`config.mk`:
```
export PLATFORM = ihp-sg13g2
export DESIGN_NAME = gray_input_sync
export DESIGN_NICKNAME = d
export VERILOG_FILES = /design/src/rtl/gray_pkg.sv /design/src/rtl/gray_sync_chain.sv /design/src/rtl/gray_input_sync.sv
export SDC_FILE = /design/constraint.sdc
export NUM_CORES = 1
export LEC_CHECK = 0
export ABC_AREA = 1
export BUFFER_PORTS_ARGS = -buffer_cell sg13g2_buf_2
export CAP_MARGIN = 5
export CORE_UTILIZATION = 37
export DETAILED_ROUTE_END_ITERATION = 6
export GPL_TIMING_DRIVEN = 0
export PLACE_DENSITY = 0.59
export SETUP_SLACK_MARGIN = 0.05
export SYNTH_ARGS = -nofsm -noshare
export SYNTH_HDL_FRONTEND = slang
export SYNTH_SLANG_ARGS = --single-unit
```
`constraint.sdc`:
```
create_clock -name clk -period 1.1 [get_ports clk]
set_input_delay 0.055 -clock clk [delete_from_list [all_inputs] [get_ports clk]]
set_output_delay 0.055 -clock clk [all_outputs]
set_load 0.01 [all_outputs]
```
`src/rtl/gray_pkg.sv`:
```
// Shared types and helpers for the Gray input conditioning stage.
package gray_pkg;

    localparam int unsigned GRAY_W_DEFAULT = 4;

    typedef enum logic [1:0] {
        SETTLE,
        TRACK,
        FILTER
    } state_t;

    function automatic logic is_single_step(input logic [31:0] a, input logic [31:0] b);
        return $countones(a ^ b) == 1;
    endfunction

endpackage

```
`src/rtl/gray_sync_chain.sv`:
```
// Per-bit flop synchroniser, WIDTH bits wide and STAGES flops deep, reset to zero.
module gray_sync_chain
    import gray_pkg::*;
#(
    parameter int unsigned WIDTH  = GRAY_W_DEFAULT,
    parameter int unsigned STAGES = 2
) (
    input  logic             clk,
    input  logic             rst,
    input  logic [WIDTH-1:0] d,
    output logic [WIDTH-1:0] q
);

    logic [WIDTH-1:0] stage [STAGES];

    always_ff @(posedge clk) begin
        if (rst) begin
            for (int i = 0; i < int'(STAGES); i++) begin
                stage[i] <= '0;
            end
        end else begin
            stage[0] <= d;
            for (int i = 1; i < int'(STAGES); i++) begin
                stage[i] <= stage[i-1];
            end
        end
    end

    assign q = stage[STAGES-1];

endmodule

```
`src/rtl/gray_input_sync.sv`:
```
// Synchronises and debounces an asynchronous Gray bus; flags multi-bit steps.
// Optional saturating step-error counter enabled by GRAY_SYNC_ERR_CNT_EN.
module gray_input_sync
    import gray_pkg::*;
#(
    parameter int unsigned GRAY_W        = GRAY_W_DEFAULT,
    parameter int unsigned SYNC_STAGES   = 2,
    parameter int unsigned STABLE_CYCLES = 4
) (
    input  logic              clk,
    input  logic              rst,
    input  logic [GRAY_W-1:0] gray_in,
    output logic [GRAY_W-1:0] gray_out,
    output logic              gray_valid,
    output logic              step_err
`ifdef GRAY_SYNC_ERR_CNT_EN
    ,
    input  logic              err_clr,
    output logic [7:0]        err_count
`endif
);

    localparam int unsigned CNT_W  = $clog2(STABLE_CYCLES + 1);
    localparam int unsigned FILL_W = $clog2(SYNC_STAGES + 1);

    localparam logic [CNT_W-1:0]  CNT_ONE  = CNT_W'(1);
    localparam logic [CNT_W-1:0]  CNT_MAX  = CNT_W'(STABLE_CYCLES);
    localparam logic [FILL_W-1:0] FILL_ONE = FILL_W'(1);
    localparam logic [FILL_W-1:0] FILL_MAX = FILL_W'(SYNC_STAGES);

    logic [GRAY_W-1:0] s;
    logic [GRAY_W-1:0] candidate;
    logic [CNT_W-1:0]  cnt;
    logic [FILL_W-1:0] fill;
    state_t            state;

    logic cnt_hit;
    logic settle_hit;

    gray_sync_chain #(
        .WIDTH  (GRAY_W),
        .STAGES (SYNC_STAGES)
    ) u_sync (
        .clk (clk),
        .rst (rst),
        .d   (gray_in),
        .q   (s)
    );

    assign cnt_hit    = (cnt + CNT_ONE) == CNT_MAX;
    assign settle_hit = (s == candidate) ? cnt_hit : (STABLE_CYCLES == 1);

    // SETTLE waits for the chain to flush: its reset zeros are not samples of gray_in.
    always_ff @(posedge clk) begin
        if (rst) begin
            state      <= SETTLE;
            fill       <= '0;
            candidate  <= '0;
            cnt        <= '0;
            gray_out   <= '0;
            gray_valid <= 1'b0;
            step_err   <= 1'b0;
        end else begin
            gray_valid <= 1'b0;
            step_err   <= 1'b0;
            unique case (state)
                SETTLE: begin
                    if (fill != FILL_MAX) begin
                        fill <= fill + FILL_ONE;
                    end else if (settle_hit) begin
                        candidate  <= s;
                        gray_out   <= s;
                        gray_valid <= 1'b1;
                        cnt        <= '0;
                        state      <= TRACK;
                    end else if (s == candidate) begin
                        cnt <= cnt + CNT_ONE;
                    end else begin
                        candidate <= s;
                        cnt       <= CNT_ONE;
                    end
                end
                TRACK: begin
                    if (s != gray_out) begin
                        if (STABLE_CYCLES == 1) begin
                            candidate  <= s;
                            gray_out   <= s;
                            gray_valid <= 1'b1;
                            step_err   <= !is_single_step(32'(s), 32'(gray_out));
                        end else begin
                            candidate <= s;
                            cnt       <= CNT_ONE;
                            state     <= FILTER;
                        end
                    end
                end
                FILTER: begin
                    if (s == gray_out) begin
                        cnt   <= '0;
                        state <= TRACK;
                    end else if (s != candidate) begin
                        candidate <= s;
                        cnt       <= CNT_ONE;
                    end else if (cnt_hit) begin
                        gray_out   <= candidate;
                        gray_valid <= 1'b1;
                        step_err   <= !is_single_step(32'(candidate), 32'(gray_out));
                        cnt        <= '0;
                        state      <= TRACK;
                    end else begin
                        cnt <= cnt + CNT_ONE;
                    end
                end
                default: begin
                    state <= SETTLE;
                end
            endcase
        end
    end

`ifdef GRAY_SYNC_ERR_CNT_EN
    always_ff @(posedge clk) begin
        if (rst || err_clr) begin
            err_count <= '0;
        end else if (step_err && err_count != 8'hFF) begin
            err_count <= err_count + 8'd1;
        end
    end
`endif

endmodule

```
Word level (Yosys, flattened, before mapping) --
Memory sizes are Yosys's and may differ from the RTL's. Index checks and enable logic that the tools add are counted.
Cells by class: mux-type cells 40, $add $sub $neg 33, eq/ne operators 19, reductions and logical operators 10, bitwise operators 5
Operators by type and width (number):
- 4-bit two-way mux | 13
- 1-bit by 1-bit adder with 2-bit output (both inputs constant) | 14
- 2-bit by 2-bit adder with 3-bit output | 8
- 3-bit two-way mux | 7
- 3-bit by 3-bit adder with 4-bit output | 4
- 2-bit != test (second input constant) | 8
- 2-bit two-way mux | 6
- 4-bit one-hot mux with 3 select lines | 1
- 6-bit AND reduction | 2
- 4-bit by 4-bit adder with 5-bit output | 2
- 1-bit two-way mux | 9
- 3-bit != test (second input constant) | 3
- 3-bit one-hot mux with 3 select lines | 1
- 4-bit == test | 2
- 4-bit != test | 2
- 4-bit one-hot mux with 2 select lines | 1
- 5-bit by 5-bit adder with 6-bit output | 1
- 6-bit by 1-bit == test with 1-bit output (second input constant) | 1
- 2-bit one-hot mux with 3 select lines | 1
- 5-bit AND reduction | 1
- 5-bit OR reduction | 1
- 1-bit by 1-bit adder with 2-bit output | 2
- 4-bit XOR | 1
- 3-bit by 1-bit adder with 3-bit output (second input constant) | 1
- 13 further kinds | 15
Word-level totals: memories kept 1, word-level logic and storage cells 115, output and inout port bits 6, memory bits (writable) 8, register bits 17
Memories:
- u_sync.stage | words 2, width 4, rd ports 2, clocked after memory_dff 0, write ports 2, line gray_sync_chain.sv:14 | logic [WIDTH-1:0] stage [STAGES];

Depth between registers and ports, before layout --
Gate-level depths: netlist of the first run.
depth after elaboration 8, gate-level depth with buffers 11

By module --
From an unflattened synthesis of the first run, not the netlist that was laid out.
Unflattened totals: cell total of the unflattened synthesis 183, area total of the unflattened synthesis 2567.4 µm²
Modules (own cells, without submodules):
- gray_input_sync | cells an instance 154, times used 1, sequential area each 832.8 µm², area an instance 2037.6 µm²
- gray_sync_chain | cells an instance 29, times used 1, sequential area each 391.9 µm², area an instance 529.8 µm²

Least setup slack after synthesis of the first run --
No wires, ideal clock.
path kind register to register, start point register gray_out[1], end point register candidate[2], data arrival time 0.894 ns, setup slack 0.086 ns, cell stages (with the launch flop) 9, period minus slack after synthesis 1.014 ns, library setup time 0.121 ns, path through dfrbpq_1 -> xor2_1 -> nor2_1 -> nand2_1 -> nor2b_2 -> a21oi_1 -> nor2b_2 -> nor2_1 -> nor2_1
Between the ends: longest elaborated chain between the ends 3, elaborated cells on any way between the ends 5, classes of those cells 4 x eq/ne; 1 x reduce/logical
Ends and longest elaborated chain:
- start, declared | line gray_input_sync.sv:13 | output logic [GRAY_W-1:0] gray_out,
- start signal, assigned | line gray_input_sync.sv:72 | gray_out <= s;
- start signal, assigned | line gray_input_sync.sv:87 | gray_out <= s;
- start signal, assigned | line gray_input_sync.sv:105 | gray_out <= candidate;
- 4-bit != test / 4-bit == test (equally long branches) | line gray_input_sync.sv:84, gray_input_sync.sv:98
- 2-bit != test (no source line)
- 6-bit AND reduction (no source line) (*)
- end signal, assigned | line gray_input_sync.sv:79 | candidate <= s;
- end signal, assigned | line gray_input_sync.sv:86 | candidate <= s;
- end signal, assigned | line gray_input_sync.sv:91 | candidate <= s;
- end, declared | line gray_input_sync.sv:32 | logic [GRAY_W-1:0] candidate;
Mark *: on every way between the ends. The rest lies on a longest branch, timed or not. A chain may end at the register's enable or synchronous reset.

==> results of run 1 <==
area by class of cell:
type,count,area [µm²],share of cell area
plain buffers,3,39.9,0.0125
inverters,17,99.8,0.0314
tie cells,25,181,0.0570
clock buffers,5,72.6,0.0228
flip-flops and latches,25,1250,0.392
multi-input cells,118,1200,0.376
clock inverters,3,16.3,0.00513
repair buffers,39,327,0.103
worst max-delay path by stage:
stage / start / to / cells after the start / slack, ps
detailed placement: state[0] / gray_out[1] / 11 / -240
global route: u_sync.stage[0][7] / candidate[1] / 10 / -120
CTS: state[0] / gray_out[1] / 11 / -20
finish: u_sync.stage[0][7] / candidate[1] / 10 / -40
global placement: candidate[3] / gray_valid / 7 / -70
floorplan: gray_out[1] / candidate[2] / 8 / 90
cell usage after synthesis (all sizes together):
master | n | share of area
nor2 | 28 | 0.084
nand2 | 26 | 0.079
dfrbpq | 25 | 0.50
inv | 17 | 0.040
nor2b | 17 | 0.067
a21oi | 11 | 0.040
nand3 | 8 | 0.029
nor3 | 8 | 0.041
xnor2 | 8 | 0.047
xor2 | 5 | 0.029
buf | 3 | 0.016
o21ai | 3 | 0.011
nand2b | 2 | 0.0073
a21o | 1 | 0.0051
nand4 | 1 | 0.0044
tiehi | 1 | 0.0029
stage by stage:
| step | setup WS, ps | util | total power, mW |
|---|---|---|---|
| floorplan | 85.7 | - | 1.44 |
| global placement | -74.4 | 0.426 | 1.47 |
| detailed placement | -242 | 0.431 | 1.48 |
| CTS | -15.1 | 0.475 | 1.89 |
| global route | -122 | 0.494 | 1.99 |
| finish | -44.7 | 0.494 | 1.92 |
flip-flops by register name, summed over array words and instances, names as in the netlist:
register	count
step_err	1
gray_out	4
candidate	4
u_sync.stage	8
fill	2
cnt	3
gray_valid	1
state	2
report_power, final:
part	total, mW	internal [mW]	switching [mW]
logic	0.243	0.111	0.132
registers	1.29	1.28	0.0166
clock network	0.381	0.177	0.204
total	1.92	1.57	0.353
critical path, delay by kind of cell (launching register included):
kind	cells	cell delay, ps
flip-flops	1	200
AO/OA/AOI/OAI	1	70
buffers and inverters	2	180
XOR/XNOR	1	110
AND/OR/NAND/NOR	6	480
cell families (layout without fill, tap and decap cells):
family	count (synthesis)	after routing	share of synthesized area
and+or+nand+nor	90	90	0.312
DFF	25	25	0.496
buffers and inverters	20	67	0.0565
AOI/OAI and AO/OA	15	15	0.0565
xor gates and xnor gates	13	13	0.0764
other	1	25	0.00294
layer usage:
layer   GRT usage  wire length [µm]  vias up
Metal1          -                 -      649
Metal2      0.114              2380      512
Metal3     0.0645              1670       29
Metal4    0.00246               233        0
Metal5          0                 0        -
what timing repair did:
item / in CTS / in global routing
gates cloned: 0 / 0
pin swaps: 8 / 15
gates resized for setup: 27 / 19
setup endpoints to repair: 15 / 15
hold buffers: 0 / 0
setup buffers: 11 / 15
==> flow_metrics.py, run 1 <==
metrics = {
    "floorplan": {
        "rows": 21,
        "taps": 0,
        "core_um2": 6440,
        "io_pins": 12,
        "initial_core_util": 0.384,
        "die_h_um": 117,
        "die_area_um2": 13600,
        "die_x_um": 117,
    },
    "final_layout": {
        "area_growth_pct": 28.7,
        "final_cell_mix": "25 x tiehi, 24 x buf_1, 18 x inv_1, 18 x nand2_1, 16 x buf_2",
        "fillers": 391,
        "layout_commonest_cell": "tiehi",
        "nets": 240,
        "diodes": 0,
        "design_area_um2": 3180,
        "fin_cells": 235,
        "drive_above_1_share": 0.302,
    },
    "setup_path": {
        "cp.arrival_ps": 1210,
        "start_kind": "flop",
        "slowest_stage": "dfrbpq_2",
        "crit_top_cell": "nor2_2",
        "path_max_fanout": 5,
        "crit_chain": "buf_2 > xor2_1 > nor2_2 > nand2_2 > nor2b_2 > a21oi_2 > buf_1 > nand3_1 > nand2_1 > nor2_2",
        "rrSetupSlack_ps": -40,
        "critical_path.max_stage_delay_ps": 200,
        "regToRegStartpoint": "u_sync.stage[0][7]",
        "crit_path_end_kind": "flop",
        "crit_required_ps": 1170,
        "crit_type": "flop to flop",
        "rr_worst_depth": 10,
        "r2r_end": "candidate[1]",
    },
    "placed_design": {
        "dpl.hpwl_mm": 2.97,
        "placed_area_um2": 2770,
        "dp_cells": 203,
        "numPortBuffers": 11,
        "gp_congestion": 0.466,
    },
    "cts": {
        "cts_tree": "built",
        "numCtsBuffers": 5,
        "cts_max_level": 2,
        "cts_buffer_depth": 2,
        "clock_sinks": 25,
        "clk_latency_ps": 190,
        "cts-root-buf": "buf_4",
        "clk_pin_slew_ps": 50,
    },
    "global_routing": {
        "grt_pass1_vias": 1181,
        "grt_usage": 0.0435,
        "grt_max_degree": 9,
        "grt_pass1_wl_mm": 6.81,
        "gr-total-overflow": 0,
        "antenna_found_initial": 0,
    },
    "hold_path": {
        "holdPathEnd": "u_sync.stage[0][2]",
        "hp-start": "gray_in[2]",
        "hp-class": "input pin to flop",
        "holdPathStages": 2,
    },
    "sta": {
        "tightest_slew_ps": 187,
        "max_freq_mhz": 874,
        "setup_ws_ps": -44.7,
        "maxSlewHeadroom": 0.925,
        "maxSlewViolCount": 0,
        "final-setup-viol-count": 4,
        "fin_skew_ps": 10.4,
        "final_hold_viol_count": 0,
        "drv_fanout": 0,
        "tns_ps": -77.1,
        "hold_slack_ps": 15.2,
        "min_period_ps": 1140,
        "rsz0062_at_grt": "true",
        "period_share": 1.04,
    },
    "drt": {
        "drt_pre_antenna_iters": 4,
        "ant_nets": 0,
        "post_drt_wl_per_cell_um": 18.2,
        "vias": 1190,
        "drt_iter0_markers": 94,
        "drt_wl_total_mm": 4.28,
        "drcViolationCount": 0,
        "via_per_inst": 5.06,
    },
    "power_and_ir_drop": {
        "max-vdd-ir-drop_v": 0.00535,
        "power_density_nw_per_um2": 603,
        "leakage_nw": 218,
    },
    "run_status": {
        "status": "finished, violations left",
        "violations": "negative setup slack",
    },
    "logic_synthesis": {
        "synth-seq-area-share": 0.496,
        "syn_inst": 164,
        "synth-seq-cells": 25,
        "syn_area_per_cell_um2": 15.1,
        "synth_area_um2": 2470,
        "yosysWarningCount": 1,
        "ys_types": 24,
    },
    "run": {
        "drv_cap": 0,
    },
}
Power figures use the tool's default switching activity.
==> inputs of run 2 (changes only) <==
--- a/config.mk
+++ b/config.mk
@@ -12,6 +12,7 @@
 export DETAILED_ROUTE_END_ITERATION = 6
 export GPL_TIMING_DRIVEN = 0
 export PLACE_DENSITY = 0.59
+export RECOVER_POWER = 100
 export SETUP_SLACK_MARGIN = 0.05
 export SYNTH_ARGS = -nofsm -noshare
 export SYNTH_HDL_FRONTEND = slang
==> run 2 against run 1 <==
Clock skew barely moved. The flow still finishes with violations (negative setup slack). Critical endpoint unchanged. Final area down 0.11%. Via count is 0.17% higher. Utilization fell by 0.056 points. Final cell count did not move. Hold slack hardly changed. Global-route usage unchanged. Combinational power about the same. Clock-buffer cell count stayed put. Clock power about the same. Sequential share of layout area hardly changed.
==> flow_metrics.py, run 2 (synthesis results as in run 1) <==
metrics = {
    "final_layout": {
        "fin_cells": 235,
        "diodes": 0,
        "reg.largest.list": "u_sync.stage x8, candidate x4, gray_out x4",
        "final_util": 0.493,
        "fillers": 392,
        "top_register": "u_sync.stage",
        "area_growth_pct": 28.6,
        "largest_reg_flops": 8,
        "nets": 240,
        "drive_above_1_share": 0.294,
        "final_cell_mix": "26 x buf_1, 25 x tiehi, 18 x inv_1, 18 x nand2_1, 15 x nor2_2",
        "layout_commonest_cell": "buf_1",
    },
    "run_status": {
        "status": "finished, violations left",
        "violations": "negative setup slack",
    },
    "setup_path": {
        "path_max_fanout": 5,
        "start_kind": "flop",
        "regToRegStartpoint": "u_sync.stage[0][7]",
        "crit_type": "flop to flop",
        "crit_path_start": "u_sync.stage[0][7]",
        "slowest_stage": "dfrbpq_2",
        "rr_worst_depth": 10,
        "worst-path-stages": 10,
        "critical_path.max_stage_delay_ps": 200,
        "crit_required_ps": 1170,
        "crit_path_end_kind": "flop",
        "crit_family": "simple AND/OR/NAND/NOR gates",
        "crit_chain": "buf_2 > xor2_1 > nor2_2 > nand2_2 > nor2b_2 > a21oi_2 > buf_1 > nand3_1 > nand2_1 > nor2_2",
        "crit_end": "candidate[1]",
        "r2r_end": "candidate[1]",
        "critPathBufInv": 2,
        "rrSetupSlack_ps": -50,
        "cp.arrival_ps": 1210,
        "crit_top_cell": "nor2_2",
    },
    "placed_design": {
        "dpl.hpwl_mm": 2.97,
        "gp_congestion": 0.466,
        "dp_cells": 203,
        "numPortBuffers": 11,
    },
    "floorplan": {
        "die_area_um2": 13600,
        "core_um2": 6440,
        "initial_core_util": 0.384,
        "die_x_um": 117,
        "die_h_um": 117,
        "io_pins": 12,
        "rows": 21,
        "taps": 0,
    },
    "drt": {
        "ant_nets": 0,
        "drt_wl_total_mm": 4.29,
        "via_per_inst": 5.07,
        "dr_wl_metal4_um": 208,
        "drt_pre_antenna_iters": 4,
        "vias": 1192,
        "post_drt_wl_per_cell_um": 18.2,
        "top_layer_used": "Metal4",
        "metal2_length_mm": 2.41,
        "wl_metal3_mm": 1.67,
        "drcViolationCount": 0,
        "drt_iter0_markers": 94,
    },
    "sta": {
        "drv_fanout": 0,
        "maxSlewViolCount": 0,
        "tightest_slew_ps": 189,
        "tns_ps": -78.7,
        "setup_ws_ps": -45.5,
        "final-setup-viol-count": 4,
        "fin_skew_ps": 10.4,
        "max_freq_mhz": 873,
        "period_share": 1.04,
        "final_hold_viol_count": 0,
        "hold_slack_ps": 15.2,
        "maxSlewHeadroom": 0.925,
        "min_period_ps": 1150,
        "rsz0062_at_grt": "true",
    },
    "cts": {
        "cts_buffer_depth": 2,
        "cts_tree": "built",
        "cts_hold_buf": 0,
        "clock_sinks": 25,
        "cts_max_level": 2,
        "numCtsBuffers": 5,
        "clk_pin_slew_ps": 50,
        "cts-root-buf": "buf_4",
        "clk_latency_ps": 190,
    },
    "run": {
        "drv_cap": 0,
    },
    "power_and_ir_drop": {
        "finalPower_mw": 1.92,
        "leakage_nw": 217,
        "max-vdd-ir-drop_v": 0.00535,
        "power_density_nw_per_um2": 604,
    },
    "global_routing": {
        "grt_usage": 0.0435,
        "grt_pass1_wl_mm": 6.81,
        "gr-total-overflow": 0,
        "grt_pass1_vias": 1181,
        "grt_max_degree": 9,
        "antenna_found_initial": 0,
    },
    "hold_path": {
        "hp-class": "input pin to flop",
    },
}
run 2: cell types whose count changed in the layout (fill, tap and decap cells not counted):
cell and change:
buf_1 +2, buf_2 -2
run 2: how the worst min path moves through the flow:
stage          slack, ps        from  cells past startpoint            endpoint
6_report              20  gray_in[2]                      2  u_sync.stage[0][2]
5_1_grt                3  gray_in[3]                      2  u_sync.stage[0][3]
4_1_cts                7  gray_in[1]                      2  u_sync.stage[0][1]
3_5_place_dp         210  gray_in[1]                      2  u_sync.stage[0][1]
3_3_place_gp         210  gray_in[0]                      2  u_sync.stage[0][0]
2_1_floorplan        110         rst                      1         gray_out[0]
run 2: final cells by class:
type / count / area [µm²] / share of cell area
clock buffers: 5 / 72.6 / 0.0228
tie cells: 25 / 181 / 0.0571
repair buffers: 39 / 323 / 0.102
flip-flops and latches: 25 / 1250 / 0.392
clock inverters: 3 / 16.3 / 0.00514
plain buffers: 3 / 39.9 / 0.0126
inverters: 17 / 99.8 / 0.0314
multi-input cells: 118 / 1200 / 0.377
run 2: report_power, final:
part           switching [mW]  internal, mW
clock network           0.204         0.177
registers              0.0166          1.28
logic                   0.133         0.111
total                   0.354          1.57
run 2: stage by stage:
step | instance area [µm²] | worst slack [ps]
floorplan | 2650 | 85.7
global placement | 2750 | -74.4
detailed placement | 2770 | -242
CTS | 3060 | -15.1
global route | 3180 | -122
finish | 3180 | -45.5
run 2: per-layer routing:
layer	GRT usage	vias up
Metal4	0.00246	0
Metal2	0.114	514
Metal5	0	-
Metal3	0.0645	29
Metal1	-	649
run 2: what timing repair did:
item,in CTS,in global routing
setup endpoints to repair,15,15
resized for setup,27,19
setup buffers,11,15
pin swaps,8,15
endpoints found under the hold margin,0,0
==> inputs of run 3 (changes only) <==
--- a/config.mk
+++ b/config.mk
@@ -13,7 +13,6 @@
 export GPL_TIMING_DRIVEN = 0
 export PLACE_DENSITY = 0.59
 export RECOVER_POWER = 100
-export SETUP_SLACK_MARGIN = 0.05
 export SYNTH_ARGS = -nofsm -noshare
 export SYNTH_HDL_FRONTEND = slang
 export SYNTH_SLANG_ARGS = --single-unit
==> run 3 against run 2 <==
The flow still finishes with violations (negative setup slack). Sequential share of layout area rose by 0.20 points. Clock-buffer cell count did not move. Hold slack got worse by 0.84 ps. Utilization down 0.25 points. Fmax grew 3.6%. Via count down 0.76%. Combinational power is 6% lower. First-iteration DRC count up 8.5%.
==> flow_metrics.py, run 3 (synthesis results as in run 1) <==
metrics = {
    "floorplan": {
        "die_x_um": 117,
        "initial_core_util": 0.384,
        "taps": 0,
        "core_um2": 6440,
        "die_area_um2": 13600,
        "io_pins": 12,
        "rows": 21,
        "die_h_um": 117,
    },
    "global_routing": {
        "grt_pass1_wl_mm": 6.67,
        "antenna_found_initial": 0,
        "grt_max_degree": 9,
        "grt_usage": 0.0425,
        "grt_pass1_vias": 1150,
        "gr-total-overflow": 0,
    },
    "hold_path": {
        "holdPathStages": 2,
        "hp-class": "input pin to flop",
        "hp-start": "gray_in[1]",
        "holdPathEnd": "u_sync.stage[0][1]",
    },
    "cts": {
        "clk_latency_ps": 200,
        "clock_sinks": 25,
        "cts_tree": "built",
        "cts-root-buf": "buf_4",
        "cts_buffer_depth": 2,
        "cts_hold_buf": 0,
        "numCtsBuffers": 5,
        "cts_max_level": 2,
        "clk_pin_slew_ps": 60,
    },
    "drt": {
        "metal2_length_mm": 2.38,
        "via_per_inst": 5.12,
        "wl_metal3_mm": 1.68,
        "vias": 1183,
        "post_drt_wl_per_cell_um": 18.3,
        "drt_wl_total_mm": 4.22,
        "drcViolationCount": 0,
        "dr_wl_metal4_um": 159,
        "ant_nets": 0,
        "drt_pre_antenna_iters": 4,
        "drt_iter0_markers": 102,
    },
    "setup_path": {
        "r2r_end": "state[1]",
        "crit_required_ps": 1170,
        "start_kind": "flop",
        "path_max_fanout": 4,
        "crit_path_end_kind": "flop",
        "rr_worst_depth": 10,
        "regToRegStartpoint": "candidate[1]",
        "cp.arrival_ps": 1180,
        "rrSetupSlack_ps": -6,
        "crit_type": "flop to flop",
    },
    "sta": {
        "final_hold_viol_count": 0,
        "tightest_slew_ps": 187,
        "hold_slack_ps": 14.4,
        "final-setup-viol-count": 1,
        "maxSlewHeadroom": 0.925,
        "maxSlewViolCount": 0,
        "drv_fanout": 0,
        "fin_skew_ps": 11.3,
        "min_period_ps": 1110,
        "period_share": 1.01,
        "rsz0062_at_grt": "true",
        "setup_ws_ps": -5.63,
        "max_freq_mhz": 904,
    },
    "final_layout": {
        "final_cell_mix": "25 x tiehi, 23 x buf_1, 18 x inv_1, 18 x nand2_1, 15 x nor2_2",
        "drive_above_1_share": 0.290,
        "top_register": "u_sync.stage",
        "nets": 236,
        "diodes": 0,
        "area_growth_pct": 27.9,
        "reg.largest.list": "u_sync.stage x8, candidate x4, gray_out x4",
        "design_area_um2": 3160,
        "layout_commonest_cell": "tiehi",
        "largest_reg_flops": 8,
    },
    "power_and_ir_drop": {
        "leakage_nw": 218,
        "switching_share": 0.184,
        "p_comb_frac": 0.120,
        "power_frac_clock": 0.200,
        "seq_power_share": 0.680,
        "max-vdd-ir-drop_v": 0.00478,
        "p_sw_mw": 0.352,
        "power_density_nw_per_um2": 605,
        "p_int_mw": 1.56,
        "finalPower_mw": 1.91,
    },
    "placed_design": {
        "dpl.hpwl_mm": 2.97,
        "gp_congestion": 0.466,
        "placed_area_um2": 2770,
        "numPortBuffers": 11,
        "preCtsSetupSlack_ps": -242,
    },
    "run": {
        "drv_cap": 0,
    },
    "run_status": {
        "status": "finished, violations left",
        "violations": "negative setup slack",
    },
}
==> run 3: critical path, cell delays in order (launching register included) <==
cell      delay [ps]
dfrbpq_2         220
xnor2_1          100
nand2_1           80
nor2_2            80
nand3_1          150
buf_2            130
nand2_2           50
nand2_2           40
nand2_1           30
nand2_1           50
nor2b_1           70
==> run 3: what timing repair did <==
action / CTS / global route
resized for setup: 24 / 22
endpoints found under the setup margin: 15 / 15
setup buffers: 7 / 14
cloned: 0 / 0
pin swaps: 5 / 9
endpoints found under the hold margin: 0 / 0
==> run 3: how the worst max path moves through the flow <==
| stage | start | endpoint |
|---|---|---|
| finish | candidate[1] | state[1] |
| global placement | candidate[3] | gray_valid |
| floorplan | gray_out[1] | candidate[2] |
| CTS | state[0] | gray_out[1] |
| global route | u_sync.stage[0][7] | state[1] |
| detailed placement | state[0] | gray_out[1] |
==> run 3: area by class of cell <==
class,instances,area (µm²)
plain buffers,2,16.3
clock buffers,5,72.6
clock inverters,3,16.3
fillers,395,3280
inverters,17,99.8
multi-input cells,118,1190
flip-flops and latches,25,1250
tie cells,25,181
repair buffers,36,337
==> run 3: metrics by stage <==
step | util | setup TNS, ps | instances
after floorplan | - | 0 | 188
after global placement | 0.426 | -344 | 199
after detailed placement | 0.431 | -2250 | 203
after CTS | 0.465 | 0 | 217
after global routing | 0.491 | -955 | 231
final | 0.491 | -5.63 | 231
==> run 3: power by group through the flow <==
stage          registers, mW  clock network, mW  logic, mW
6_report                1.30              0.383      0.229
5_1_grt                 1.30              0.430      0.256
4_1_cts                 1.30              0.401      0.186
2_1_floorplan           1.31                  0      0.138
3_3_place_gp            1.31                  0      0.164
3_5_place_dp            1.31                  0      0.171
==> run 3: layer usage <==
metal / share of wire / GRT usage
Metal4: 0.038 / 0.00175
Metal3: 0.40 / 0.0640
Metal2: 0.56 / 0.111
Metal5: 0 / 0
